## src/rtl/emif_axi_slice_pkg.sv

```systemverilog
// -----------------------------------------------------------------------------
// emif_axi_slice_pkg
// Shared definitions for the AXI4 register slice: payload widths of the five
// channels, the buffer-depth legality check and the outstanding-counter width.
// -----------------------------------------------------------------------------
package emif_axi_slice_pkg;

  localparam int CNT_W = 8;

  // AW/AR payload: addr, burst, id, len, lock, qos, size, user, prot
  function automatic int aw_width(input int addr_w, input int id_w, input int user_w);
    return addr_w + 2 + id_w + 8 + 1 + 4 + 3 + user_w + 3;
  endfunction

  function automatic int ar_width(input int addr_w, input int id_w, input int user_w);
    return aw_width(addr_w, id_w, user_w);
  endfunction

  // W payload: user, data, strb, last
  function automatic int w_width(input int data_w, input int user_w);
    return user_w + data_w + data_w / 8 + 1;
  endfunction

  // R payload: user, id, last, resp, data
  function automatic int r_width(input int data_w, input int id_w, input int user_w);
    return user_w + id_w + 1 + 2 + data_w;
  endfunction

  // B payload: id, resp
  function automatic int b_width(input int id_w);
    return id_w + 2;
  endfunction

  // 0 selects pass-through; otherwise a power of two from 2 to 32.
  function automatic bit depth_ok(input int d);
    return (d == 0) || (d >= 2 && d <= 32 && (d & (d - 1)) == 0);
  endfunction

  function automatic bit out_ok(input int n);
    return n >= 1 && n <= 255;
  endfunction

endpackage

```

## src/rtl/emif_axi_slice_if.sv

```systemverilog
// -----------------------------------------------------------------------------
// emif_axi_slice_if
// Five-channel AXI4 bundle. 'master' drives AW/W/AR and the R/B readies;
// 'slave' is the mirror image.
// -----------------------------------------------------------------------------
interface emif_axi_slice_if #(
  parameter int ADDR_WIDTH      = 33,
  parameter int DATA_WIDTH      = 256,
  parameter int ID_W_WIDTH      = 7,
  parameter int ID_R_WIDTH      = 7,
  parameter int USER_REQ_WIDTH  = 4,
  parameter int USER_DATA_WIDTH = 64
);
  logic [ADDR_WIDTH-1:0]      awaddr;
  logic [1:0]                 awburst;
  logic [ID_W_WIDTH-1:0]      awid;
  logic [7:0]                 awlen;
  logic                       awlock;
  logic [3:0]                 awqos;
  logic [2:0]                 awsize;
  logic [USER_REQ_WIDTH-1:0]  awuser;
  logic [2:0]                 awprot;
  logic                       awvalid, awready;

  logic [ADDR_WIDTH-1:0]      araddr;
  logic [1:0]                 arburst;
  logic [ID_R_WIDTH-1:0]      arid;
  logic [7:0]                 arlen;
  logic                       arlock;
  logic [3:0]                 arqos;
  logic [2:0]                 arsize;
  logic [USER_REQ_WIDTH-1:0]  aruser;
  logic [2:0]                 arprot;
  logic                       arvalid, arready;

  logic [USER_DATA_WIDTH-1:0] wuser;
  logic [DATA_WIDTH-1:0]      wdata;
  logic [DATA_WIDTH/8-1:0]    wstrb;
  logic                       wlast, wvalid, wready;

  logic [USER_DATA_WIDTH-1:0] ruser;
  logic [ID_R_WIDTH-1:0]      rid;
  logic                       rlast;
  logic [1:0]                 rresp;
  logic [DATA_WIDTH-1:0]      rdata;
  logic                       rvalid, rready;

  logic [ID_W_WIDTH-1:0]      bid;
  logic [1:0]                 bresp;
  logic                       bvalid, bready;

  modport master (
    output awaddr, awburst, awid, awlen, awlock, awqos, awsize, awuser, awprot, awvalid,
    input  awready,
    output araddr, arburst, arid, arlen, arlock, arqos, arsize, aruser, arprot, arvalid,
    input  arready,
    output wuser, wdata, wstrb, wlast, wvalid,
    input  wready,
    input  ruser, rid, rlast, rresp, rdata, rvalid,
    output rready,
    input  bid, bresp, bvalid,
    output bready
  );

  modport slave (
    input  awaddr, awburst, awid, awlen, awlock, awqos, awsize, awuser, awprot, awvalid,
    output awready,
    input  araddr, arburst, arid, arlen, arlock, arqos, arsize, aruser, arprot, arvalid,
    output arready,
    input  wuser, wdata, wstrb, wlast, wvalid,
    output wready,
    output ruser, rid, rlast, rresp, rdata, rvalid,
    input  rready,
    output bid, bresp, bvalid,
    input  bready
  );
endinterface

```

## src/rtl/emif_axi_slice_fifo.sv

```systemverilog
// -----------------------------------------------------------------------------
// emif_axi_slice_fifo
// One channel buffer. P_DEPTH = 0 is a wire-through; P_DEPTH = N is a circular
// FIFO whose readiness depends on occupancy only (a pop at full does not open
// the input in the same cycle).
// Ports: clk_i, rst_ni (async active-low), in_valid_i/in_ready_o/in_data_i,
//        out_valid_o/out_ready_i/out_data_o, empty_o (no beat held).
// -----------------------------------------------------------------------------
module emif_axi_slice_fifo #(
  parameter int P_WIDTH = 8,
  parameter int P_DEPTH = 2
) (
  input  logic               clk_i,
  input  logic               rst_ni,
  input  logic               in_valid_i,
  output logic               in_ready_o,
  input  logic [P_WIDTH-1:0] in_data_i,
  output logic               out_valid_o,
  input  logic               out_ready_i,
  output logic [P_WIDTH-1:0] out_data_o,
  output logic               empty_o
);

  if (P_DEPTH == 0) begin : g_pass
    assign out_valid_o = in_valid_i;
    assign in_ready_o  = out_ready_i;
    assign out_data_o  = in_data_i;
    assign empty_o     = 1'b1;
    wire unused_clk_rst = clk_i ^ rst_ni;
  end else begin : g_fifo
    localparam int PW = $clog2(P_DEPTH);
    localparam logic [PW:0] FULL = (PW+1)'(P_DEPTH);

    logic [P_WIDTH-1:0] mem_q [P_DEPTH];
    logic [PW-1:0]      wr_ptr_q, wr_ptr_d, rd_ptr_q, rd_ptr_d;
    logic [PW:0]        count_q, count_d;
    logic               push, pop;

    assign in_ready_o  = count_q < FULL;
    assign out_valid_o = count_q != '0;
    assign out_data_o  = mem_q[rd_ptr_q];
    assign empty_o     = count_q == '0;
    assign push        = in_valid_i & in_ready_o;
    assign pop         = out_valid_o & out_ready_i;

    // NOTE: every always_comb output gets a default first so no path infers a latch.
    always_comb begin
      wr_ptr_d = wr_ptr_q;
      rd_ptr_d = rd_ptr_q;
      count_d  = count_q;
      // Depth is a power of two, so the pointers wrap for free.
      if (push) wr_ptr_d = wr_ptr_q + PW'(1);
      if (pop)  rd_ptr_d = rd_ptr_q + PW'(1);
      case ({push, pop})
        2'b10:   count_d = count_q + (PW+1)'(1);
        2'b01:   count_d = count_q - (PW+1)'(1);
        default: count_d = count_q;
      endcase
    end

    // NOTE: state registers use non-blocking assignment so all flops update together.
    always_ff @(posedge clk_i or negedge rst_ni) begin
      if (!rst_ni) begin
        wr_ptr_q <= '0;
        rd_ptr_q <= '0;
        count_q  <= '0;
      end else begin
        wr_ptr_q <= wr_ptr_d;
        rd_ptr_q <= rd_ptr_d;
        count_q  <= count_d;
      end
    end

    // NOTE: storage has no reset; count_q alone decides which entries are live.
    always_ff @(posedge clk_i) begin
      if (push) mem_q[wr_ptr_q] <= in_data_i;
    end
  end

endmodule

```

## src/rtl/emif_axi_slice.sv

```systemverilog
// -----------------------------------------------------------------------------
// emif_axi_slice
// AXI4 register slice with a buffer per channel, read/write issue limiting and
// outstanding-burst counters.
// Ports: axi_clk, axi_reset_n (async assert, synchronised release),
//        s_axi (subordinate side), m_axi (manager side),
//        rd_outstanding / wr_outstanding (bursts in flight), idle.
// -----------------------------------------------------------------------------
module emif_axi_slice
  import emif_axi_slice_pkg::*;
#(
  parameter int ADDR_WIDTH      = 33,
  parameter int DATA_WIDTH      = 256,
  parameter int ID_W_WIDTH      = 7,
  parameter int ID_R_WIDTH      = 7,
  parameter int USER_REQ_WIDTH  = 4,
  parameter int USER_DATA_WIDTH = 64,
  parameter int AW_DEPTH        = 2,
  parameter int AR_DEPTH        = 2,
  parameter int W_DEPTH         = 2,
  parameter int R_DEPTH         = 2,
  parameter int B_DEPTH         = 2,
  parameter int MAX_RD_OUT      = 16,
  parameter int MAX_WR_OUT      = 16
) (
  input  logic             axi_clk,
  input  logic             axi_reset_n,
  emif_axi_slice_if.slave  s_axi,
  emif_axi_slice_if.master m_axi,
  output logic [CNT_W-1:0] rd_outstanding,
  output logic [CNT_W-1:0] wr_outstanding,
  output logic             idle
);

  if (!depth_ok(AW_DEPTH) || !depth_ok(AR_DEPTH) || !depth_ok(W_DEPTH) ||
      !depth_ok(R_DEPTH) || !depth_ok(B_DEPTH)) begin : g_bad_depth
    $fatal(1, "emif_axi_slice: illegal buffer depth");
  end
  if (!out_ok(MAX_RD_OUT) || !out_ok(MAX_WR_OUT)) begin : g_bad_out
    $fatal(1, "emif_axi_slice: MAX_*_OUT must be 1..255");
  end

  localparam int AW_W = aw_width(ADDR_WIDTH, ID_W_WIDTH, USER_REQ_WIDTH);
  localparam int AR_W = ar_width(ADDR_WIDTH, ID_R_WIDTH, USER_REQ_WIDTH);
  localparam int W_W  = w_width(DATA_WIDTH, USER_DATA_WIDTH);
  localparam int R_W  = r_width(DATA_WIDTH, ID_R_WIDTH, USER_DATA_WIDTH);
  localparam int B_W  = b_width(ID_W_WIDTH);
  localparam logic [CNT_W-1:0] MAX_RD = CNT_W'(MAX_RD_OUT);
  localparam logic [CNT_W-1:0] MAX_WR = CNT_W'(MAX_WR_OUT);

  // Reset: assertion reaches every flop at once; release walks through two
  // flops, and active_q adds one more edge before any ready can rise.
  logic [1:0] rst_sync_q;
  logic       rst_n_sync, active_q;

  always_ff @(posedge axi_clk or negedge axi_reset_n) begin
    if (!axi_reset_n) rst_sync_q <= '0;
    else              rst_sync_q <= {rst_sync_q[0], 1'b1};
  end
  assign rst_n_sync = rst_sync_q[1];

  always_ff @(posedge axi_clk or negedge rst_n_sync) begin
    if (!rst_n_sync) active_q <= 1'b0;
    else             active_q <= 1'b1;
  end

  logic [CNT_W-1:0] rd_cnt_q, rd_cnt_d, wr_cnt_q, wr_cnt_d;
  logic             rd_gate, wr_gate;
  logic             aw_rdy, ar_rdy, w_rdy, r_rdy, b_rdy;
  logic             aw_vld, ar_vld, w_vld, r_vld, b_vld;
  logic             aw_emp, ar_emp, w_emp, r_emp, b_emp;
  logic [AW_W-1:0]  aw_data;
  logic [AR_W-1:0]  ar_data;
  logic [W_W-1:0]   w_data;
  logic [R_W-1:0]   r_data;
  logic [B_W-1:0]   b_data;

  // The counters only rise on their own channel's handshake, so a valid that
  // is already up can never be pulled down by its gate.
  assign rd_gate = rd_cnt_q < MAX_RD;
  assign wr_gate = wr_cnt_q < MAX_WR;

  emif_axi_slice_fifo #(.P_WIDTH(AW_W), .P_DEPTH(AW_DEPTH)) u_aw_fifo (
    .clk_i(axi_clk), .rst_ni(rst_n_sync),
    .in_valid_i(s_axi.awvalid & active_q), .in_ready_o(aw_rdy),
    .in_data_i({s_axi.awaddr, s_axi.awburst, s_axi.awid, s_axi.awlen, s_axi.awlock,
                s_axi.awqos, s_axi.awsize, s_axi.awuser, s_axi.awprot}),
    .out_valid_o(aw_vld), .out_ready_i(m_axi.awready & wr_gate),
    .out_data_o(aw_data), .empty_o(aw_emp));

  emif_axi_slice_fifo #(.P_WIDTH(AR_W), .P_DEPTH(AR_DEPTH)) u_ar_fifo (
    .clk_i(axi_clk), .rst_ni(rst_n_sync),
    .in_valid_i(s_axi.arvalid & active_q), .in_ready_o(ar_rdy),
    .in_data_i({s_axi.araddr, s_axi.arburst, s_axi.arid, s_axi.arlen, s_axi.arlock,
                s_axi.arqos, s_axi.arsize, s_axi.aruser, s_axi.arprot}),
    .out_valid_o(ar_vld), .out_ready_i(m_axi.arready & rd_gate),
    .out_data_o(ar_data), .empty_o(ar_emp));

  emif_axi_slice_fifo #(.P_WIDTH(W_W), .P_DEPTH(W_DEPTH)) u_w_fifo (
    .clk_i(axi_clk), .rst_ni(rst_n_sync),
    .in_valid_i(s_axi.wvalid & active_q), .in_ready_o(w_rdy),
    .in_data_i({s_axi.wuser, s_axi.wdata, s_axi.wstrb, s_axi.wlast}),
    .out_valid_o(w_vld), .out_ready_i(m_axi.wready),
    .out_data_o(w_data), .empty_o(w_emp));

  emif_axi_slice_fifo #(.P_WIDTH(R_W), .P_DEPTH(R_DEPTH)) u_r_fifo (
    .clk_i(axi_clk), .rst_ni(rst_n_sync),
    .in_valid_i(m_axi.rvalid & active_q), .in_ready_o(r_rdy),
    .in_data_i({m_axi.ruser, m_axi.rid, m_axi.rlast, m_axi.rresp, m_axi.rdata}),
    .out_valid_o(r_vld), .out_ready_i(s_axi.rready),
    .out_data_o(r_data), .empty_o(r_emp));

  emif_axi_slice_fifo #(.P_WIDTH(B_W), .P_DEPTH(B_DEPTH)) u_b_fifo (
    .clk_i(axi_clk), .rst_ni(rst_n_sync),
    .in_valid_i(m_axi.bvalid & active_q), .in_ready_o(b_rdy),
    .in_data_i({m_axi.bid, m_axi.bresp}),
    .out_valid_o(b_vld), .out_ready_i(s_axi.bready),
    .out_data_o(b_data), .empty_o(b_emp));

  assign s_axi.awready = aw_rdy & active_q;
  assign s_axi.arready = ar_rdy & active_q;
  assign s_axi.wready  = w_rdy & active_q;
  assign m_axi.rready  = r_rdy & active_q;
  assign m_axi.bready  = b_rdy & active_q;

  // active_q also masks pass-through valids while reset is held.
  assign m_axi.awvalid = aw_vld & wr_gate & active_q;
  assign m_axi.arvalid = ar_vld & rd_gate & active_q;
  assign m_axi.wvalid  = w_vld & active_q;
  assign s_axi.rvalid  = r_vld & active_q;
  assign s_axi.bvalid  = b_vld & active_q;

  assign {m_axi.awaddr, m_axi.awburst, m_axi.awid, m_axi.awlen, m_axi.awlock,
          m_axi.awqos, m_axi.awsize, m_axi.awuser, m_axi.awprot} = aw_data;
  assign {m_axi.araddr, m_axi.arburst, m_axi.arid, m_axi.arlen, m_axi.arlock,
          m_axi.arqos, m_axi.arsize, m_axi.aruser, m_axi.arprot} = ar_data;
  assign {m_axi.wuser, m_axi.wdata, m_axi.wstrb, m_axi.wlast} = w_data;
  assign {s_axi.ruser, s_axi.rid, s_axi.rlast, s_axi.rresp, s_axi.rdata} = r_data;
  assign {s_axi.bid, s_axi.bresp} = b_data;

  logic rd_inc, rd_dec, wr_inc, wr_dec, idle_q;
  assign rd_inc = m_axi.arvalid & m_axi.arready;
  assign rd_dec = m_axi.rvalid & m_axi.rready & m_axi.rlast;
  assign wr_inc = m_axi.awvalid & m_axi.awready;
  assign wr_dec = m_axi.bvalid & m_axi.bready;

  // A decrement at zero is a protocol error upstream and is dropped.
  always_comb begin
    rd_cnt_d = rd_cnt_q;
    wr_cnt_d = wr_cnt_q;
    if (rd_inc && !rd_dec)                    rd_cnt_d = rd_cnt_q + CNT_W'(1);
    else if (!rd_inc && rd_dec && rd_cnt_q != '0) rd_cnt_d = rd_cnt_q - CNT_W'(1);
    if (wr_inc && !wr_dec)                    wr_cnt_d = wr_cnt_q + CNT_W'(1);
    else if (!wr_inc && wr_dec && wr_cnt_q != '0) wr_cnt_d = wr_cnt_q - CNT_W'(1);
  end

  always_ff @(posedge axi_clk or negedge rst_n_sync) begin
    if (!rst_n_sync) begin
      rd_cnt_q <= '0;
      wr_cnt_q <= '0;
      idle_q   <= 1'b0;
    end else begin
      rd_cnt_q <= rd_cnt_d;
      wr_cnt_q <= wr_cnt_d;
      idle_q   <= aw_emp & ar_emp & w_emp & r_emp & b_emp &
                  (rd_cnt_q == '0) & (wr_cnt_q == '0);
    end
  end

  assign rd_outstanding = rd_cnt_q;
  assign wr_outstanding = wr_cnt_q;
  assign idle           = idle_q;

endmodule

```

## src/flat_wrapper.sv

```systemverilog
// flat-port wrapper written by rule: the top's interface ports become plain ports
module emif_axi_slice_flat import emif_axi_slice_pkg::*;
#(
  parameter int ADDR_WIDTH      = 33,
  parameter int DATA_WIDTH      = 256,
  parameter int ID_W_WIDTH      = 7,
  parameter int ID_R_WIDTH      = 7,
  parameter int USER_REQ_WIDTH  = 4,
  parameter int USER_DATA_WIDTH = 64,
  parameter int AW_DEPTH        = 2,
  parameter int AR_DEPTH        = 2,
  parameter int W_DEPTH         = 2,
  parameter int R_DEPTH         = 2,
  parameter int B_DEPTH         = 2,
  parameter int MAX_RD_OUT      = 16,
  parameter int MAX_WR_OUT      = 16
)
  (axi_clk, axi_reset_n, rd_outstanding, wr_outstanding, idle, s_axi_awaddr, s_axi_awburst, s_axi_awid, s_axi_awlen, s_axi_awlock, s_axi_awqos, s_axi_awsize, s_axi_awuser, s_axi_awprot, s_axi_awvalid, s_axi_awready, s_axi_araddr, s_axi_arburst, s_axi_arid, s_axi_arlen, s_axi_arlock, s_axi_arqos, s_axi_arsize, s_axi_aruser, s_axi_arprot, s_axi_arvalid, s_axi_arready, s_axi_wuser, s_axi_wdata, s_axi_wstrb, s_axi_wlast, s_axi_wvalid, s_axi_wready, s_axi_ruser, s_axi_rid, s_axi_rlast, s_axi_rresp, s_axi_rdata, s_axi_rvalid, s_axi_rready, s_axi_bid, s_axi_bresp, s_axi_bvalid, s_axi_bready, m_axi_awaddr, m_axi_awburst, m_axi_awid, m_axi_awlen, m_axi_awlock, m_axi_awqos, m_axi_awsize, m_axi_awuser, m_axi_awprot, m_axi_awvalid, m_axi_awready, m_axi_araddr, m_axi_arburst, m_axi_arid, m_axi_arlen, m_axi_arlock, m_axi_arqos, m_axi_arsize, m_axi_aruser, m_axi_arprot, m_axi_arvalid, m_axi_arready, m_axi_wuser, m_axi_wdata, m_axi_wstrb, m_axi_wlast, m_axi_wvalid, m_axi_wready, m_axi_ruser, m_axi_rid, m_axi_rlast, m_axi_rresp, m_axi_rdata, m_axi_rvalid, m_axi_rready, m_axi_bid, m_axi_bresp, m_axi_bvalid, m_axi_bready);
  emif_axi_slice_if #(.ADDR_WIDTH(ADDR_WIDTH), .DATA_WIDTH(DATA_WIDTH), .ID_W_WIDTH(ID_W_WIDTH), .ID_R_WIDTH(ID_R_WIDTH), .USER_REQ_WIDTH(USER_REQ_WIDTH), .USER_DATA_WIDTH(USER_DATA_WIDTH)) s_axi_i ();
  emif_axi_slice_if #(.ADDR_WIDTH(ADDR_WIDTH), .DATA_WIDTH(DATA_WIDTH), .ID_W_WIDTH(ID_W_WIDTH), .ID_R_WIDTH(ID_R_WIDTH), .USER_REQ_WIDTH(USER_REQ_WIDTH), .USER_DATA_WIDTH(USER_DATA_WIDTH)) m_axi_i ();
  input  logic axi_clk;
  input  logic axi_reset_n;
  output logic [CNT_W-1:0] rd_outstanding;
  output logic [CNT_W-1:0] wr_outstanding;
  output logic idle;
  input wire logic [$bits(s_axi_i.awaddr)-1:0] s_axi_awaddr;
  input wire logic [$bits(s_axi_i.awburst)-1:0] s_axi_awburst;
  input wire logic [$bits(s_axi_i.awid)-1:0] s_axi_awid;
  input wire logic [$bits(s_axi_i.awlen)-1:0] s_axi_awlen;
  input wire logic [$bits(s_axi_i.awlock)-1:0] s_axi_awlock;
  input wire logic [$bits(s_axi_i.awqos)-1:0] s_axi_awqos;
  input wire logic [$bits(s_axi_i.awsize)-1:0] s_axi_awsize;
  input wire logic [$bits(s_axi_i.awuser)-1:0] s_axi_awuser;
  input wire logic [$bits(s_axi_i.awprot)-1:0] s_axi_awprot;
  input wire logic [$bits(s_axi_i.awvalid)-1:0] s_axi_awvalid;
  output wire logic [$bits(s_axi_i.awready)-1:0] s_axi_awready;
  input wire logic [$bits(s_axi_i.araddr)-1:0] s_axi_araddr;
  input wire logic [$bits(s_axi_i.arburst)-1:0] s_axi_arburst;
  input wire logic [$bits(s_axi_i.arid)-1:0] s_axi_arid;
  input wire logic [$bits(s_axi_i.arlen)-1:0] s_axi_arlen;
  input wire logic [$bits(s_axi_i.arlock)-1:0] s_axi_arlock;
  input wire logic [$bits(s_axi_i.arqos)-1:0] s_axi_arqos;
  input wire logic [$bits(s_axi_i.arsize)-1:0] s_axi_arsize;
  input wire logic [$bits(s_axi_i.aruser)-1:0] s_axi_aruser;
  input wire logic [$bits(s_axi_i.arprot)-1:0] s_axi_arprot;
  input wire logic [$bits(s_axi_i.arvalid)-1:0] s_axi_arvalid;
  output wire logic [$bits(s_axi_i.arready)-1:0] s_axi_arready;
  input wire logic [$bits(s_axi_i.wuser)-1:0] s_axi_wuser;
  input wire logic [$bits(s_axi_i.wdata)-1:0] s_axi_wdata;
  input wire logic [$bits(s_axi_i.wstrb)-1:0] s_axi_wstrb;
  input wire logic [$bits(s_axi_i.wlast)-1:0] s_axi_wlast;
  input wire logic [$bits(s_axi_i.wvalid)-1:0] s_axi_wvalid;
  output wire logic [$bits(s_axi_i.wready)-1:0] s_axi_wready;
  output wire logic [$bits(s_axi_i.ruser)-1:0] s_axi_ruser;
  output wire logic [$bits(s_axi_i.rid)-1:0] s_axi_rid;
  output wire logic [$bits(s_axi_i.rlast)-1:0] s_axi_rlast;
  output wire logic [$bits(s_axi_i.rresp)-1:0] s_axi_rresp;
  output wire logic [$bits(s_axi_i.rdata)-1:0] s_axi_rdata;
  output wire logic [$bits(s_axi_i.rvalid)-1:0] s_axi_rvalid;
  input wire logic [$bits(s_axi_i.rready)-1:0] s_axi_rready;
  output wire logic [$bits(s_axi_i.bid)-1:0] s_axi_bid;
  output wire logic [$bits(s_axi_i.bresp)-1:0] s_axi_bresp;
  output wire logic [$bits(s_axi_i.bvalid)-1:0] s_axi_bvalid;
  input wire logic [$bits(s_axi_i.bready)-1:0] s_axi_bready;
  output wire logic [$bits(m_axi_i.awaddr)-1:0] m_axi_awaddr;
  output wire logic [$bits(m_axi_i.awburst)-1:0] m_axi_awburst;
  output wire logic [$bits(m_axi_i.awid)-1:0] m_axi_awid;
  output wire logic [$bits(m_axi_i.awlen)-1:0] m_axi_awlen;
  output wire logic [$bits(m_axi_i.awlock)-1:0] m_axi_awlock;
  output wire logic [$bits(m_axi_i.awqos)-1:0] m_axi_awqos;
  output wire logic [$bits(m_axi_i.awsize)-1:0] m_axi_awsize;
  output wire logic [$bits(m_axi_i.awuser)-1:0] m_axi_awuser;
  output wire logic [$bits(m_axi_i.awprot)-1:0] m_axi_awprot;
  output wire logic [$bits(m_axi_i.awvalid)-1:0] m_axi_awvalid;
  input wire logic [$bits(m_axi_i.awready)-1:0] m_axi_awready;
  output wire logic [$bits(m_axi_i.araddr)-1:0] m_axi_araddr;
  output wire logic [$bits(m_axi_i.arburst)-1:0] m_axi_arburst;
  output wire logic [$bits(m_axi_i.arid)-1:0] m_axi_arid;
  output wire logic [$bits(m_axi_i.arlen)-1:0] m_axi_arlen;
  output wire logic [$bits(m_axi_i.arlock)-1:0] m_axi_arlock;
  output wire logic [$bits(m_axi_i.arqos)-1:0] m_axi_arqos;
  output wire logic [$bits(m_axi_i.arsize)-1:0] m_axi_arsize;
  output wire logic [$bits(m_axi_i.aruser)-1:0] m_axi_aruser;
  output wire logic [$bits(m_axi_i.arprot)-1:0] m_axi_arprot;
  output wire logic [$bits(m_axi_i.arvalid)-1:0] m_axi_arvalid;
  input wire logic [$bits(m_axi_i.arready)-1:0] m_axi_arready;
  output wire logic [$bits(m_axi_i.wuser)-1:0] m_axi_wuser;
  output wire logic [$bits(m_axi_i.wdata)-1:0] m_axi_wdata;
  output wire logic [$bits(m_axi_i.wstrb)-1:0] m_axi_wstrb;
  output wire logic [$bits(m_axi_i.wlast)-1:0] m_axi_wlast;
  output wire logic [$bits(m_axi_i.wvalid)-1:0] m_axi_wvalid;
  input wire logic [$bits(m_axi_i.wready)-1:0] m_axi_wready;
  input wire logic [$bits(m_axi_i.ruser)-1:0] m_axi_ruser;
  input wire logic [$bits(m_axi_i.rid)-1:0] m_axi_rid;
  input wire logic [$bits(m_axi_i.rlast)-1:0] m_axi_rlast;
  input wire logic [$bits(m_axi_i.rresp)-1:0] m_axi_rresp;
  input wire logic [$bits(m_axi_i.rdata)-1:0] m_axi_rdata;
  input wire logic [$bits(m_axi_i.rvalid)-1:0] m_axi_rvalid;
  output wire logic [$bits(m_axi_i.rready)-1:0] m_axi_rready;
  input wire logic [$bits(m_axi_i.bid)-1:0] m_axi_bid;
  input wire logic [$bits(m_axi_i.bresp)-1:0] m_axi_bresp;
  input wire logic [$bits(m_axi_i.bvalid)-1:0] m_axi_bvalid;
  output wire logic [$bits(m_axi_i.bready)-1:0] m_axi_bready;
  assign s_axi_i.awaddr = s_axi_awaddr;
  assign s_axi_i.awburst = s_axi_awburst;
  assign s_axi_i.awid = s_axi_awid;
  assign s_axi_i.awlen = s_axi_awlen;
  assign s_axi_i.awlock = s_axi_awlock;
  assign s_axi_i.awqos = s_axi_awqos;
  assign s_axi_i.awsize = s_axi_awsize;
  assign s_axi_i.awuser = s_axi_awuser;
  assign s_axi_i.awprot = s_axi_awprot;
  assign s_axi_i.awvalid = s_axi_awvalid;
  assign s_axi_awready = s_axi_i.awready;
  assign s_axi_i.araddr = s_axi_araddr;
  assign s_axi_i.arburst = s_axi_arburst;
  assign s_axi_i.arid = s_axi_arid;
  assign s_axi_i.arlen = s_axi_arlen;
  assign s_axi_i.arlock = s_axi_arlock;
  assign s_axi_i.arqos = s_axi_arqos;
  assign s_axi_i.arsize = s_axi_arsize;
  assign s_axi_i.aruser = s_axi_aruser;
  assign s_axi_i.arprot = s_axi_arprot;
  assign s_axi_i.arvalid = s_axi_arvalid;
  assign s_axi_arready = s_axi_i.arready;
  assign s_axi_i.wuser = s_axi_wuser;
  assign s_axi_i.wdata = s_axi_wdata;
  assign s_axi_i.wstrb = s_axi_wstrb;
  assign s_axi_i.wlast = s_axi_wlast;
  assign s_axi_i.wvalid = s_axi_wvalid;
  assign s_axi_wready = s_axi_i.wready;
  assign s_axi_ruser = s_axi_i.ruser;
  assign s_axi_rid = s_axi_i.rid;
  assign s_axi_rlast = s_axi_i.rlast;
  assign s_axi_rresp = s_axi_i.rresp;
  assign s_axi_rdata = s_axi_i.rdata;
  assign s_axi_rvalid = s_axi_i.rvalid;
  assign s_axi_i.rready = s_axi_rready;
  assign s_axi_bid = s_axi_i.bid;
  assign s_axi_bresp = s_axi_i.bresp;
  assign s_axi_bvalid = s_axi_i.bvalid;
  assign s_axi_i.bready = s_axi_bready;
  assign m_axi_awaddr = m_axi_i.awaddr;
  assign m_axi_awburst = m_axi_i.awburst;
  assign m_axi_awid = m_axi_i.awid;
  assign m_axi_awlen = m_axi_i.awlen;
  assign m_axi_awlock = m_axi_i.awlock;
  assign m_axi_awqos = m_axi_i.awqos;
  assign m_axi_awsize = m_axi_i.awsize;
  assign m_axi_awuser = m_axi_i.awuser;
  assign m_axi_awprot = m_axi_i.awprot;
  assign m_axi_awvalid = m_axi_i.awvalid;
  assign m_axi_i.awready = m_axi_awready;
  assign m_axi_araddr = m_axi_i.araddr;
  assign m_axi_arburst = m_axi_i.arburst;
  assign m_axi_arid = m_axi_i.arid;
  assign m_axi_arlen = m_axi_i.arlen;
  assign m_axi_arlock = m_axi_i.arlock;
  assign m_axi_arqos = m_axi_i.arqos;
  assign m_axi_arsize = m_axi_i.arsize;
  assign m_axi_aruser = m_axi_i.aruser;
  assign m_axi_arprot = m_axi_i.arprot;
  assign m_axi_arvalid = m_axi_i.arvalid;
  assign m_axi_i.arready = m_axi_arready;
  assign m_axi_wuser = m_axi_i.wuser;
  assign m_axi_wdata = m_axi_i.wdata;
  assign m_axi_wstrb = m_axi_i.wstrb;
  assign m_axi_wlast = m_axi_i.wlast;
  assign m_axi_wvalid = m_axi_i.wvalid;
  assign m_axi_i.wready = m_axi_wready;
  assign m_axi_i.ruser = m_axi_ruser;
  assign m_axi_i.rid = m_axi_rid;
  assign m_axi_i.rlast = m_axi_rlast;
  assign m_axi_i.rresp = m_axi_rresp;
  assign m_axi_i.rdata = m_axi_rdata;
  assign m_axi_i.rvalid = m_axi_rvalid;
  assign m_axi_rready = m_axi_i.rready;
  assign m_axi_i.bid = m_axi_bid;
  assign m_axi_i.bresp = m_axi_bresp;
  assign m_axi_i.bvalid = m_axi_bvalid;
  assign m_axi_bready = m_axi_i.bready;
  emif_axi_slice #(.ADDR_WIDTH(ADDR_WIDTH), .DATA_WIDTH(DATA_WIDTH), .ID_W_WIDTH(ID_W_WIDTH), .ID_R_WIDTH(ID_R_WIDTH), .USER_REQ_WIDTH(USER_REQ_WIDTH), .USER_DATA_WIDTH(USER_DATA_WIDTH), .AW_DEPTH(AW_DEPTH), .AR_DEPTH(AR_DEPTH), .W_DEPTH(W_DEPTH), .R_DEPTH(R_DEPTH), .B_DEPTH(B_DEPTH), .MAX_RD_OUT(MAX_RD_OUT), .MAX_WR_OUT(MAX_WR_OUT)) u_core (.axi_clk(axi_clk), .axi_reset_n(axi_reset_n), .s_axi(s_axi_i), .m_axi(m_axi_i), .rd_outstanding(rd_outstanding), .wr_outstanding(wr_outstanding), .idle(idle));
endmodule
```

## config.mk

```make
export PLATFORM = ihp-sg13g2
export DESIGN_NAME = emif_axi_slice_flat
export DESIGN_NICKNAME = d
export VERILOG_FILES = /design/src/rtl/emif_axi_slice_pkg.sv /design/src/rtl/emif_axi_slice_if.sv /design/src/rtl/emif_axi_slice_fifo.sv /design/src/rtl/emif_axi_slice.sv /design/src/flat_wrapper.sv
export SDC_FILE = /design/constraint.sdc
export NUM_CORES = 1
export LEC_CHECK = 0
export BUFFER_PORTS_ARGS = -buffer_cell sg13g2_buf_2
export CAP_MARGIN = 10
export CORE_MARGIN = 20
export CORE_UTILIZATION = 40
export CTS_CLUSTER_DIAMETER = 30
export DETAILED_ROUTE_END_ITERATION = 6
export PLACE_DENSITY_LB_ADDON = 0.1
export SKIP_LAST_GASP = 1
export SYNTH_ARGS = -nofsm -noshare
export SYNTH_HDL_FRONTEND = slang
export SYNTH_SLANG_ARGS = --single-unit
export TNS_END_PERCENT = 30
```

## constraint.sdc

```tcl
create_clock -name axi_clk -period 1.8 [get_ports axi_clk]
set_input_delay 0.36 -clock axi_clk [delete_from_list [all_inputs] [get_ports axi_clk]]
set_output_delay 0.36 -clock axi_clk [all_outputs]
set_load 0.03 [all_outputs]
```

==> results of run 1 <==
[cells in the final DEF, fill, tap and decap left out, drive strengths merged, types with 13 or more instances in the layout]
cell	Yosys	final
a21oi	20	20
buf	336	2979
dfrbpq	1684	1684
dlygate4sd3	0	828
inv	14	298
mux2	2468	2468
nand2	13	13
nor2	28	28
o21ai	13	13
tiehi	1	1646
[sequential cells by signal, indices dropped and copies added, names as in the netlist, 2 cells and up]
register and count:
u_core.u_r_fifo.g_fifo.count_q 2, u_core.u_b_fifo.g_fifo.count_q 2, u_core.u_r_fifo.g_fifo.mem_q 660, u_core.u_aw_fifo.g_fifo.count_q 2, u_core.u_ar_fifo.g_fifo.mem_q 130, u_core.wr_outstanding 8
u_core.rst_sync_q 2, u_core.rd_outstanding 8, u_core.u_w_fifo.g_fifo.count_q 2, u_core.u_b_fifo.g_fifo.mem_q 18, u_core.u_ar_fifo.g_fifo.count_q 2, u_core.u_aw_fifo.g_fifo.mem_q 130
u_core.u_w_fifo.g_fifo.mem_q 706
[synthesized netlist by cell type, types with 2 or more instances]
library cell and n:
mux2_1 2468, dfrbpq_1 1684, buf_8 157, buf_1 69, buf_2 64, buf_4 28
nor2_1 24, a21oi_1 20, buf_16 18, inv_1 13, o21ai_1 13, and2_1 11
and3_1 11, nand2_1 11, xnor2_1 10, nand4_1 9, nor2b_1 8, xor2_1 8
a221oi_1 7, nand3_1 7, nor3_1 6, nor4_1 6, nor4_2 5, nor2_2 4
or2_1 4, or4_1 3, a21o_1 2, and4_1 2, nand2_2 2, nand3b_1 2
nor2b_2 2, nor3_2 2, or3_1 2
[what timing repair did]
item / in CTS / in global routing
endpoints found under the hold margin: 1655 / 0
hold buffers: 828 / 0
cloned: 0 / 0
endpoints found under the setup margin: 806 / 833
gates resized for setup: 349 / 372
setup buffers: 5 / 37
[kinds of logic after synthesis]
kind of cell | count (synthesis)
xor gates and xnor gates | 18
buffers and inverters | 350
DFF | 1684
AOI/OAI and AO/OA | 42
other | 1
and+or+nand+nor | 122
muxes | 2468
[final cells by class]
type / count / area (µm²)
fill: 14980 / 120800
inverter: 14 / 79.83
clock inverter: 284 / 1798
multi-input combinational: 2650 / 46840
sequential: 1684 / 82510
tie: 1646 / 11950
timing repair buffer: 3069 / 39530
antenna: 3 / 16.33
clock buffer: 738 / 32630
[worst min-delay path by stage]
stage / to / slack (ns) / from
finish: u_core.u_aw_fifo.g_fifo.count_q[1]$_DFFE_PN0P_ / 0.19 / s_axi_awvalid
global route: u_core.u_aw_fifo.g_fifo.rd_ptr_q$_DFFE_PN0P_ / 0.04 / m_axi_awready
CTS: u_core.u_aw_fifo.g_fifo.rd_ptr_q$_DFFE_PN0P_ / 0.03 / m_axi_awready
detailed placement: u_core.rst_sync_q[1]$_DFF_PN0_ / 0.19 / u_core.rst_sync_q[0]$_DFF_PN0_
global placement: u_core.rst_sync_q[1]$_DFF_PN0_ / 0.19 / u_core.rst_sync_q[0]$_DFF_PN0_
floorplan: u_core.rst_sync_q[1]$_DFF_PN0_ / 0.18 / u_core.rst_sync_q[0]$_DFF_PN0_
[metal layers]
metal / part of all wire / vias up / GRT usage
Metal5: 0.0024 / - / 0.0003121
Metal4: 0.017 / 80 / 0.002613
Metal3: 0.47 / 656 / 0.2084
Metal2: 0.51 / 24380 / 0.2730
Metal1: - / 27130 / -
[critical path: cells and delay by family (launching register included)]
family                 cells  cell delay, ns
buffers and inverters      6            0.59
DFF                        1            0.20
muxes                      1            0.19
[power by group]
part	switching, mW	internal, mW
logic	35.4	36.1
clock network	19.5	58.4
registers	6.39	76.2
==> results.yml, run 1 <==
drt:
  wl_metal3_um: 177100
  drc_errors: 0
  vias: 52240
  wl_metal2_um: 189600
  ant_nets: 0
  wire_per_inst_um: 37.07
  wl_um: 373900
  drtIter0Drc: 2366
  via_per_inst: 5.179
  routed-wl-metal4_um: 6403
  dr.pass1.iters: 4
synthesis:
  muxShareOfSynthArea: 0.3309
  netlist_area_mm2: 0.1353
  synth_top_area_frac: 0.6097
  synth-xor-area-share: 0.001931
  synth_top_flop_cell: "dfrbpq_1"
  yosysTopAreaCell: "dfrbpq_1"
  synth_comb_area_leader: "multiplexers"
  syn_avg_cell_area_um2: 28.88
  ys_seq_area_frac: 0.6097
  yosys_warnings: 1
  synth_compound_area_frac: 0.003151
  synth_area_leaders: "dfrbpq_1, mux2_1, buf_8"
  ys_ff_latch: 1684
  synth_cell_types: 36
  synthCells: 4685
  synthSimpleGateAreaFrac: 0.009279
setup_path:
  crit_end: "s_axi_ruser[0]"
  crit_path_max_incr_delay_ns: 0.20
  cp_data_required_time_ns: 1.44
  cp_slowest_cell: "dfrbpq_2"
  crit_path_start: "u_core.u_r_fifo.g_fifo.rd_ptr_q$_DFFE_PN0P_"
  critPathLaunchType: "flop"
  cp_max_fo: 8
  worstSetupPathType: "reg -> out"
  endpoint_kind: "primary output"
  cp.arrival_ns: 1.45
  crit_top_cell: "buf_8"
  rr_endpoint: "u_core.u_r_fifo.g_fifo.mem_q[0][61]$_DFFE_PP_"
  reg2reg_from: "u_core.u_r_fifo.g_fifo.count_q[1]$_DFFE_PN0P_"
  reg2reg_setup_slack_ns: 0.07
  crit_chain: "buf_8 > buf_8 > buf_8 > buf_8 > buf_8 > mux2_1 > buf_4"
  reg2reg_depth: 7
clocking:
  cts-root-buf: "buf_16"
  cts_made_buffers: 662
  clock_latency_ns: 0.48
  clkTransAtPathRegs_ns: 0.02
  cts_tree: "built"
  cts_num_sinks: 1684
  cts.path.max_buffers: 4
  htreeDepth: 7
floorplan:
  initial_core_util: 0.4025
  core_area_mm2: 0.3362
  rows: 153
  dieHeight_um: 621.6
  die_area_mm2: 0.3864
  die_width_um: 621.6
  nWellTaps: 0
  ioPinCount: 1683
finish:
  nets: 10560
  layoutNonFillerInstCount: 10090
  area_growth_pct: 59.14
  drive_above_1_share: 0.2927
  final_area_mm2: 0.2153
  post-route-util: 0.6406
sta:
  clock_skew_ns: 0.02003
  drv_fanout: 1
  fmax_ghz: 0.5529
  tightest_slew_ns: 0.3894
  fin_ws_ns: -0.008734
  tns_ns: -0.01845
  post-route-min-period_ns: 1.809
  fin_hold_ws_ns: 0.1869
  rsz0062_at_grt: "yes"
  slew_viol_final: 0
  fin_crit_sh: 1.005
  hold_viol: 0
  setup_viol: 5
  max_slew_margin: 0.8447
grt:
  grt_pass1_wl_um: 513700
  antenna_found_initial: 42
  grt_pass1_vias: 58080
  grt_max_degree: 17
  grt_overflow: 0
  grtUsageTotal: 0.1197
placed_design:
  post-place-ws_ns: -0.1021
  place_inst: 8193
  portBuffers: 1682
  routabilityCongestion: 0.6524
  dpl.hpwl_um: 298300
  place_area_mm2: 0.1620
status:
  status: "finished with violations"
  failed_checks: "fanout limit, setup timing"
power:
  peakVddDrop_v: 0.02104
  p_leak_nw: 9974
  p_per_area_mw_per_mm2: 1077
  fin_total_pwr_mw: 232.0
worst_hold_path:
  hold_depth: 4
  worstHoldPathType: "in -> reg"
flow_run:
  drv_cap: 0
Power figures use the tool's default switching activity.
==> run 2, diff against run 1 <==
- ABC_AREA: unset -> 1
- clock period: 1.8 -> 2 ns (I/O delays scaled with it)
==> results.yml, run 2 <==
sta:
  fin_ws_ns: 0.01248
  post-route-min-period_ns: 1.988
  setup_viol: 0
  max_slew_margin: 0.8316
  tightest_slew_ns: 0.4223
  rsz0062_at_grt: "yes"
  clock_skew_ns: 0.02014
  hold_viol: 0
  drv_fanout: 1
  fin_hold_ws_ns: 0.1493
  fin_crit_sh: 0.9938
  slew_viol_final: 0
  fmax_ghz: 0.5031
setup_path:
  cp_max_fo: 8
  critPathLaunchType: "flop"
  cp_slowest_cell: "o21ai_1"
  rr_endpoint: "u_core.u_r_fifo.g_fifo.mem_q[0][253]$_DFFE_PP_"
  crit_top_cell: "buf_16"
  worstSetupPathType: "reg -> out"
  cp_data_required_time_ns: 1.60
  path_buf_inv: 5
  reg2reg_depth: 12
  endpoint_kind: "primary output"
  crit_chain: "buf_16 > buf_16 > buf_16 > buf_16 > o21ai_1 > buf_2"
  reg2reg_setup_slack_ns: 0.10
  crit_path_max_incr_delay_ns: 0.30
  reg2reg_from: "u_core.active_q$_DFF_PN0_"
  crit_family: "buffers and inverters"
  cp.arrival_ns: 1.59
clocking:
  cts_made_buffers: 662
  cts_num_sinks: 1684
  htreeDepth: 7
  cts-root-buf: "buf_16"
  clkTransAtPathRegs_ns: 0.02
  cts_tree: "built"
  clock_latency_ns: 0.49
  cts.path.max_buffers: 4
placed_design:
  routabilityCongestion: 0.6437
  place_inst: 10990
  dpl.hpwl_um: 315500
  post-place-ws_ns: -0.1410
  portBuffers: 1682
power:
  p_int_mw: 146.8
  peakVddDrop_v: 0.02190
  p_leak_nw: 9602
  p_per_area_mw_per_mm2: 927.9
  combPwrFrac: 0.303
  swShare: 0.2827
  netSwitchingPower_mw: 57.86
  p_clk_frac: 0.343
  p_seq_frac: 0.354
drt:
  wl_um: 398400
  via_per_inst: 5.183
  dr.pass1.iters: 5
  ant_nets: 0
  drtIter0Drc: 3597
  wire_per_inst_um: 30.85
  drc_errors: 0
  wl_metal2_um: 200200
  wl_metal3_um: 181700
  vias: 66920
  routed-wl-metal4_um: 15790
finish:
  drive_above_1_share: 0.2341
  nets: 13390
  layout_common_cells: "buf_2, dfrbpq_1, o21ai_1"
  top_register: "u_core.u_w_fifo.g_fifo.mem_q"
  largest_register_ffs: 706
  area_growth_pct: 61.87
  top_regs: "u_core.u_w_fifo.g_fifo.mem_q x706, u_core.u_r_fifo.g_fifo.mem_q x660"
  fillerInstances: 15550
  final_common_cell: "buf_2"
  layoutNonFillerInstCount: 12910
  post-route-util: 0.6539
floorplan:
  die_area_mm2: 0.3889
  nWellTaps: 0
  dieHeight_um: 623.7
  ioPinCount: 1683
  core_area_mm2: 0.3373
  rows: 153
  initial_core_util: 0.4040
  die_width_um: 623.7
worst_hold_path:
  worstHoldPathType: "in -> reg"
  hold_depth: 3
  worstHoldStart: "s_axi_araddr[23]"
  min_to: "u_core.u_ar_fifo.g_fifo.mem_q[1][55]$_DFFE_PP_"
synthesis:
  netlist_area_mm2: 0.1363
  yosys_warnings: 1
  synth_top_flop_cell: "dfrbpq_1"
  synthTopCellsByCount: "dfrbpq_1, nand2_1, o21ai_1, inv_1, mux2_1"
  synth_cell_types: 31
  synthCells: 7311
  yosysMostFrequentCell: "dfrbpq_1"
  synth_area_leaders: "dfrbpq_1, o21ai_1, mux2_1"
  yosysTopAreaCell: "dfrbpq_1"
  ys_ff_latch: 1684
  synth_top_area_frac: 0.6054
  syn_avg_cell_area_um2: 18.64
  ys_seq_area_frac: 0.6054
grt:
  grt_pass1_vias: 68740
  grt_overflow: 0
  grt_max_degree: 17
  antenna_found_initial: 33
  grt_pass1_wl_um: 555300
  grtUsageTotal: 0.1260
flow_run:
  drv_cap: 0
status:
  failed_checks: "fanout limit"
  status: "finished with violations"
## run 2: metal layers
metal / track usage / up-vias / part of all wire
Metal2: 0.2935 / 30880 / 0.50
Metal4: 0.006531 / 65 / 0.040
Metal5: 0.00009501 / - / 0.0017
Metal3: 0.2115 / 1541 / 0.46
Metal1: - / 34430 / -
## run 2: worst max-delay path by stage
stage | from | end | slack, ns | cells after the start
2_1_floorplan | u_core.active_q$_DFF_PN0_ | u_core.u_w_fifo.g_fifo.mem_q[1][222]$_DFFE_PP_ | 0.47 | 10
3_3_place_gp | m_axi_rvalid | u_core.u_r_fifo.g_fifo.mem_q[0][146]$_DFFE_PP_ | 0.13 | 10
3_5_place_dp | m_axi_rvalid | u_core.u_r_fifo.g_fifo.mem_q[0][186]$_DFFE_PP_ | -0.14 | 13
4_1_cts | u_core.u_r_fifo.g_fifo.rd_ptr_q$_DFFE_PN0P_ | s_axi_ruser[42] | -0.20 | 6
5_1_grt | u_core.u_r_fifo.g_fifo.rd_ptr_q$_DFFE_PN0P_ | s_axi_ruser[42] | -0.21 | 6
6_report | u_core.u_r_fifo.g_fifo.rd_ptr_q$_DFFE_PN0P_ | s_axi_rdata[10] | 0.01 | 6
## run 2: timing repair
action,CTS,global route
setup buffers,54,61
resized for setup,463,336
pin swaps,130,119
hold buffers,808,0
endpoints found under the hold margin,1559,0
setup endpoints to repair,752,781
## run 2: per-stage QoR
step	instance area (µm²)	power (mW)	setup TNS, ns
finish	220600	204.6	0
global route	220500	211.7	-61.39
CTS	217400	201.4	-58.28
detailed placement	165200	125.2	-3.635
global placement	165200	124.5	0
floorplan	148200	103.1	0
## run 2: area by class of cell
class / count / area [µm²] / area share
antenna: 6 / 32.66 / 0.0001481
sequential: 1684 / 82500 / 0.3741
timing repair buffer: 3429 / 43380 / 0.1967
clock inverter: 269 / 1711 / 0.007757
tie: 1646 / 11950 / 0.05416
clock buffer: 744 / 32720 / 0.1484
multi-input combinational: 4278 / 43590 / 0.1976
inverter: 856 / 4678 / 0.02121
## run 2: tightest hold or removal path, stage by stage
cell     delay [ns]
buf_2          0.08
inv_1          0.05
o21ai_1        0.06
## run 2: cells by family after synthesis
family	share of synthesized area
and+or+nand+nor	0.09460
DFF	0.6054
AOI/OAI and AO/OA	0.1117
buffers and inverters	0.07541
muxes	0.1095
xor gates and xnor gates	0.003302
other	0.00005326
## run 2: power groups by stage
stage | Sequential, mW | Clock, mW | Combinational, mW
after floorplan | 71.3 | 0 | 31.8
after global placement | 72.4 | 0 | 52.2
after detailed placement | 72.7 | 0 | 52.5
after CTS | 72.5 | 70.3 | 58.6
after global routing | 73.5 | 72.2 | 65.9
final | 72.5 | 70.2 | 61.9
==> run 3, diff against run 2 <==
==> constraint.sdc (replaced) <==
create_clock -name axi_clk -period 2 [get_ports axi_clk]
set_input_delay 0.4 -clock axi_clk [delete_from_list [all_inputs] [get_ports axi_clk]]
set_output_delay 0.4 -clock axi_clk [all_outputs]
set_load 0.1 [all_outputs]
==> results.yml, run 3 (synthesized netlist as in run 2, its figures left out) <==
status:
  status: "finished with violations"
  failed_checks: "fanout limit, setup timing"
sta:
  clock_skew_ns: 0.01863
  fmax_ghz: 0.4785
  hold_viol: 0
  tns_ns: -0.6699
  setup_viol: 27
  max_slew_margin: 0.7787
  drv_fanout: 1
  fin_ws_ns: -0.08986
  fin_crit_sh: 1.045
  post-route-min-period_ns: 2.090
  slew_viol_final: 0
  rsz0062_at_grt: "yes"
  tightest_slew_ns: 0.5549
  fin_hold_ws_ns: 0.1221
floorplan:
  ioPinCount: 1683
  core_area_mm2: 0.3373
  initial_core_util: 0.4040
  die_area_mm2: 0.3889
  die_width_um: 623.7
  nWellTaps: 0
  dieHeight_um: 623.7
  rows: 153
clocking:
  cts_num_sinks: 1684
  htreeDepth: 7
  cts_made_buffers: 664
  clock_latency_ns: 0.48
  clkTransAtPathRegs_ns: 0.02
  cts-root-buf: "buf_16"
  cts_tree: "built"
  cts.path.max_buffers: 4
drt:
  dr.pass1.iters: 5
  drc_errors: 0
  wl_metal2_um: 216500
  wl_metal3_um: 181600
  wire_per_inst_um: 32.30
  routed-wl-metal4_um: 18290
  vias: 68160
  wl_um: 418000
  ant_nets: 0
  drtIter0Drc: 3803
  via_per_inst: 5.267
finish:
  layout_common_cells: "dfrbpq_1, o21ai_1, nand2_1"
  top_register: "u_core.u_w_fifo.g_fifo.mem_q"
  final_common_cell: "dfrbpq_1"
  layoutNonFillerInstCount: 12940
  nets: 13380
  largest_register_ffs: 706
  area_growth_pct: 78.53
  top_regs: "u_core.u_w_fifo.g_fifo.mem_q x706, u_core.u_r_fifo.g_fifo.mem_q x660"
  drive_above_1_share: 0.2352
grt:
  grt_pass1_vias: 70110
  grt_overflow: 0
  grt_max_degree: 17
  grtUsageTotal: 0.1323
  grt_pass1_wl_um: 582000
  antenna_found_initial: 38
setup_path:
  endpoint_kind: "primary output"
  crit_top_cell: "buf_16"
  cp_data_required_time_ns: 1.60
  worstSetupPathType: "reg -> out"
  cp_slowest_cell: "o21ai_1"
  cp_max_fo: 8
  cp.arrival_ns: 1.69
  crit_chain: "buf_16 > buf_16 > buf_16 > buf_16 > o21ai_1 > buf_16"
  critPathLaunchType: "flop"
  crit_path_max_incr_delay_ns: 0.43
power:
  peakVddDrop_v: 0.03410
  p_int_mw: 176.1
  p_seq_frac: 0.269
  p_leak_nw: 9051
  combPwrFrac: 0.463
  netSwitchingPower_mw: 93.33
  p_clk_frac: 0.267
  p_per_area_mw_per_mm2: 1108
  swShare: 0.3463
placed_design:
  portBuffers: 1682
  place_inst: 11000
  post-place-ws_ns: -0.04219
  routabilityCongestion: 0.6322
  dpl.hpwl_um: 324000
flow_run:
  drv_cap: 0
worst_hold_path:
  worstHoldPathType: "in -> reg"
run 3: cell types whose count changed in the layout (fill, tap and decap cells not counted), moves of 5 or more:
cell	change
antennanp	+7
buf_1	-7
buf_16	+631
buf_2	-569
buf_4	-30
buf_8	-11
dlygate4sd3_1	-7
inv_1	-5
inv_2	+15
inv_4	+5
nand2_1	+22
nand2_2	-22
run 3: timing repair:
item	in CTS	in global routing
setup buffers	74	13
gates resized for setup	451	115
pin swaps	198	59
hold endpoints to repair	1516	0
hold buffers	801	0
setup endpoints to repair	804	808
run 3: path summary, 6_finish.rpt:
path                                                        startpoint                                              to  slack, ns  cells after the start
max                        u_core.u_r_fifo.g_fifo.rd_ptr_q$_DFFE_PN0P_                                 s_axi_ruser[50]      -0.09                      6
min                                                    m_axi_rdata[30]   u_core.u_r_fifo.g_fifo.mem_q[0][30]$_DFFE_PP_       0.12                      3
max reg2reg                                  u_core.active_q$_DFF_PN0_  u_core.u_ar_fifo.g_fifo.mem_q[1][59]$_DFFE_PP_       0.14                      9
min reg2reg                             u_core.rst_sync_q[0]$_DFF_PN0_                  u_core.rst_sync_q[1]$_DFF_PN0_       0.20                      0
max in group asynchronous               u_core.rst_sync_q[1]$_DFF_PN0_     u_core.u_b_fifo.g_fifo.rd_ptr_q$_DFFE_PN0P_       0.99                      2
min in group asynchronous               u_core.rst_sync_q[1]$_DFF_PN0_            u_core.wr_outstanding[5]$_DFFE_PN0P_       0.46                      0
run 3: metal layers:
metal / track usage / part of all wire / up-vias
Metal1: - / - / 34440
Metal3: 0.2120 / 0.43 / 1933
Metal4: 0.006562 / 0.044 / 91
Metal5: 0.001209 / 0.0039 / -
Metal2: 0.3194 / 0.52 / 31690
run 3: power groups by stage:
stage / registers [mW] / logic (mW) / clock network (mW)
final: 72.6 / 125 / 72.0
after global routing: 73.6 / 129 / 74.0
after CTS: 72.5 / 124 / 72.0
after detailed placement: 72.7 / 117 / 0
after global placement: 72.3 / 116 / 0
after floorplan: 71.7 / 61.1 / 0
run 3: per-stage QoR:
step	utilization	power (mW)	cell area (µm²)
2_1_floorplan	-	132.7	148200
3_3_place_gp	0.5608	188.7	189100
4_1_cts	0.7193	268.4	242600
5_1_grt	0.7211	276.6	243200
6_report	0.7212	269.5	243300
3_5_place_dp	0.5608	189.8	189200
run 3: layout make-up:
type,instances,area [µm²]
Fill cell,13340,94030
Sequential cell,1684,82500
Timing Repair Buffer,3418,65140
Multi-Input combinational cell,4278,43510
Clock buffer,762,33560
Tie cell,1646,11950
Inverter,856,4678
Clock inverter,284,1847
Antenna cell,13,70.76
run 3: worst max-delay path, delay by kind of cell (launching register included):
| family | cells | cell delay [ns] |
|---|---|---|
| compound gates | 1 | 0.43 |
| flops | 1 | 0.23 |
| buf+inv | 5 | 0.52 |
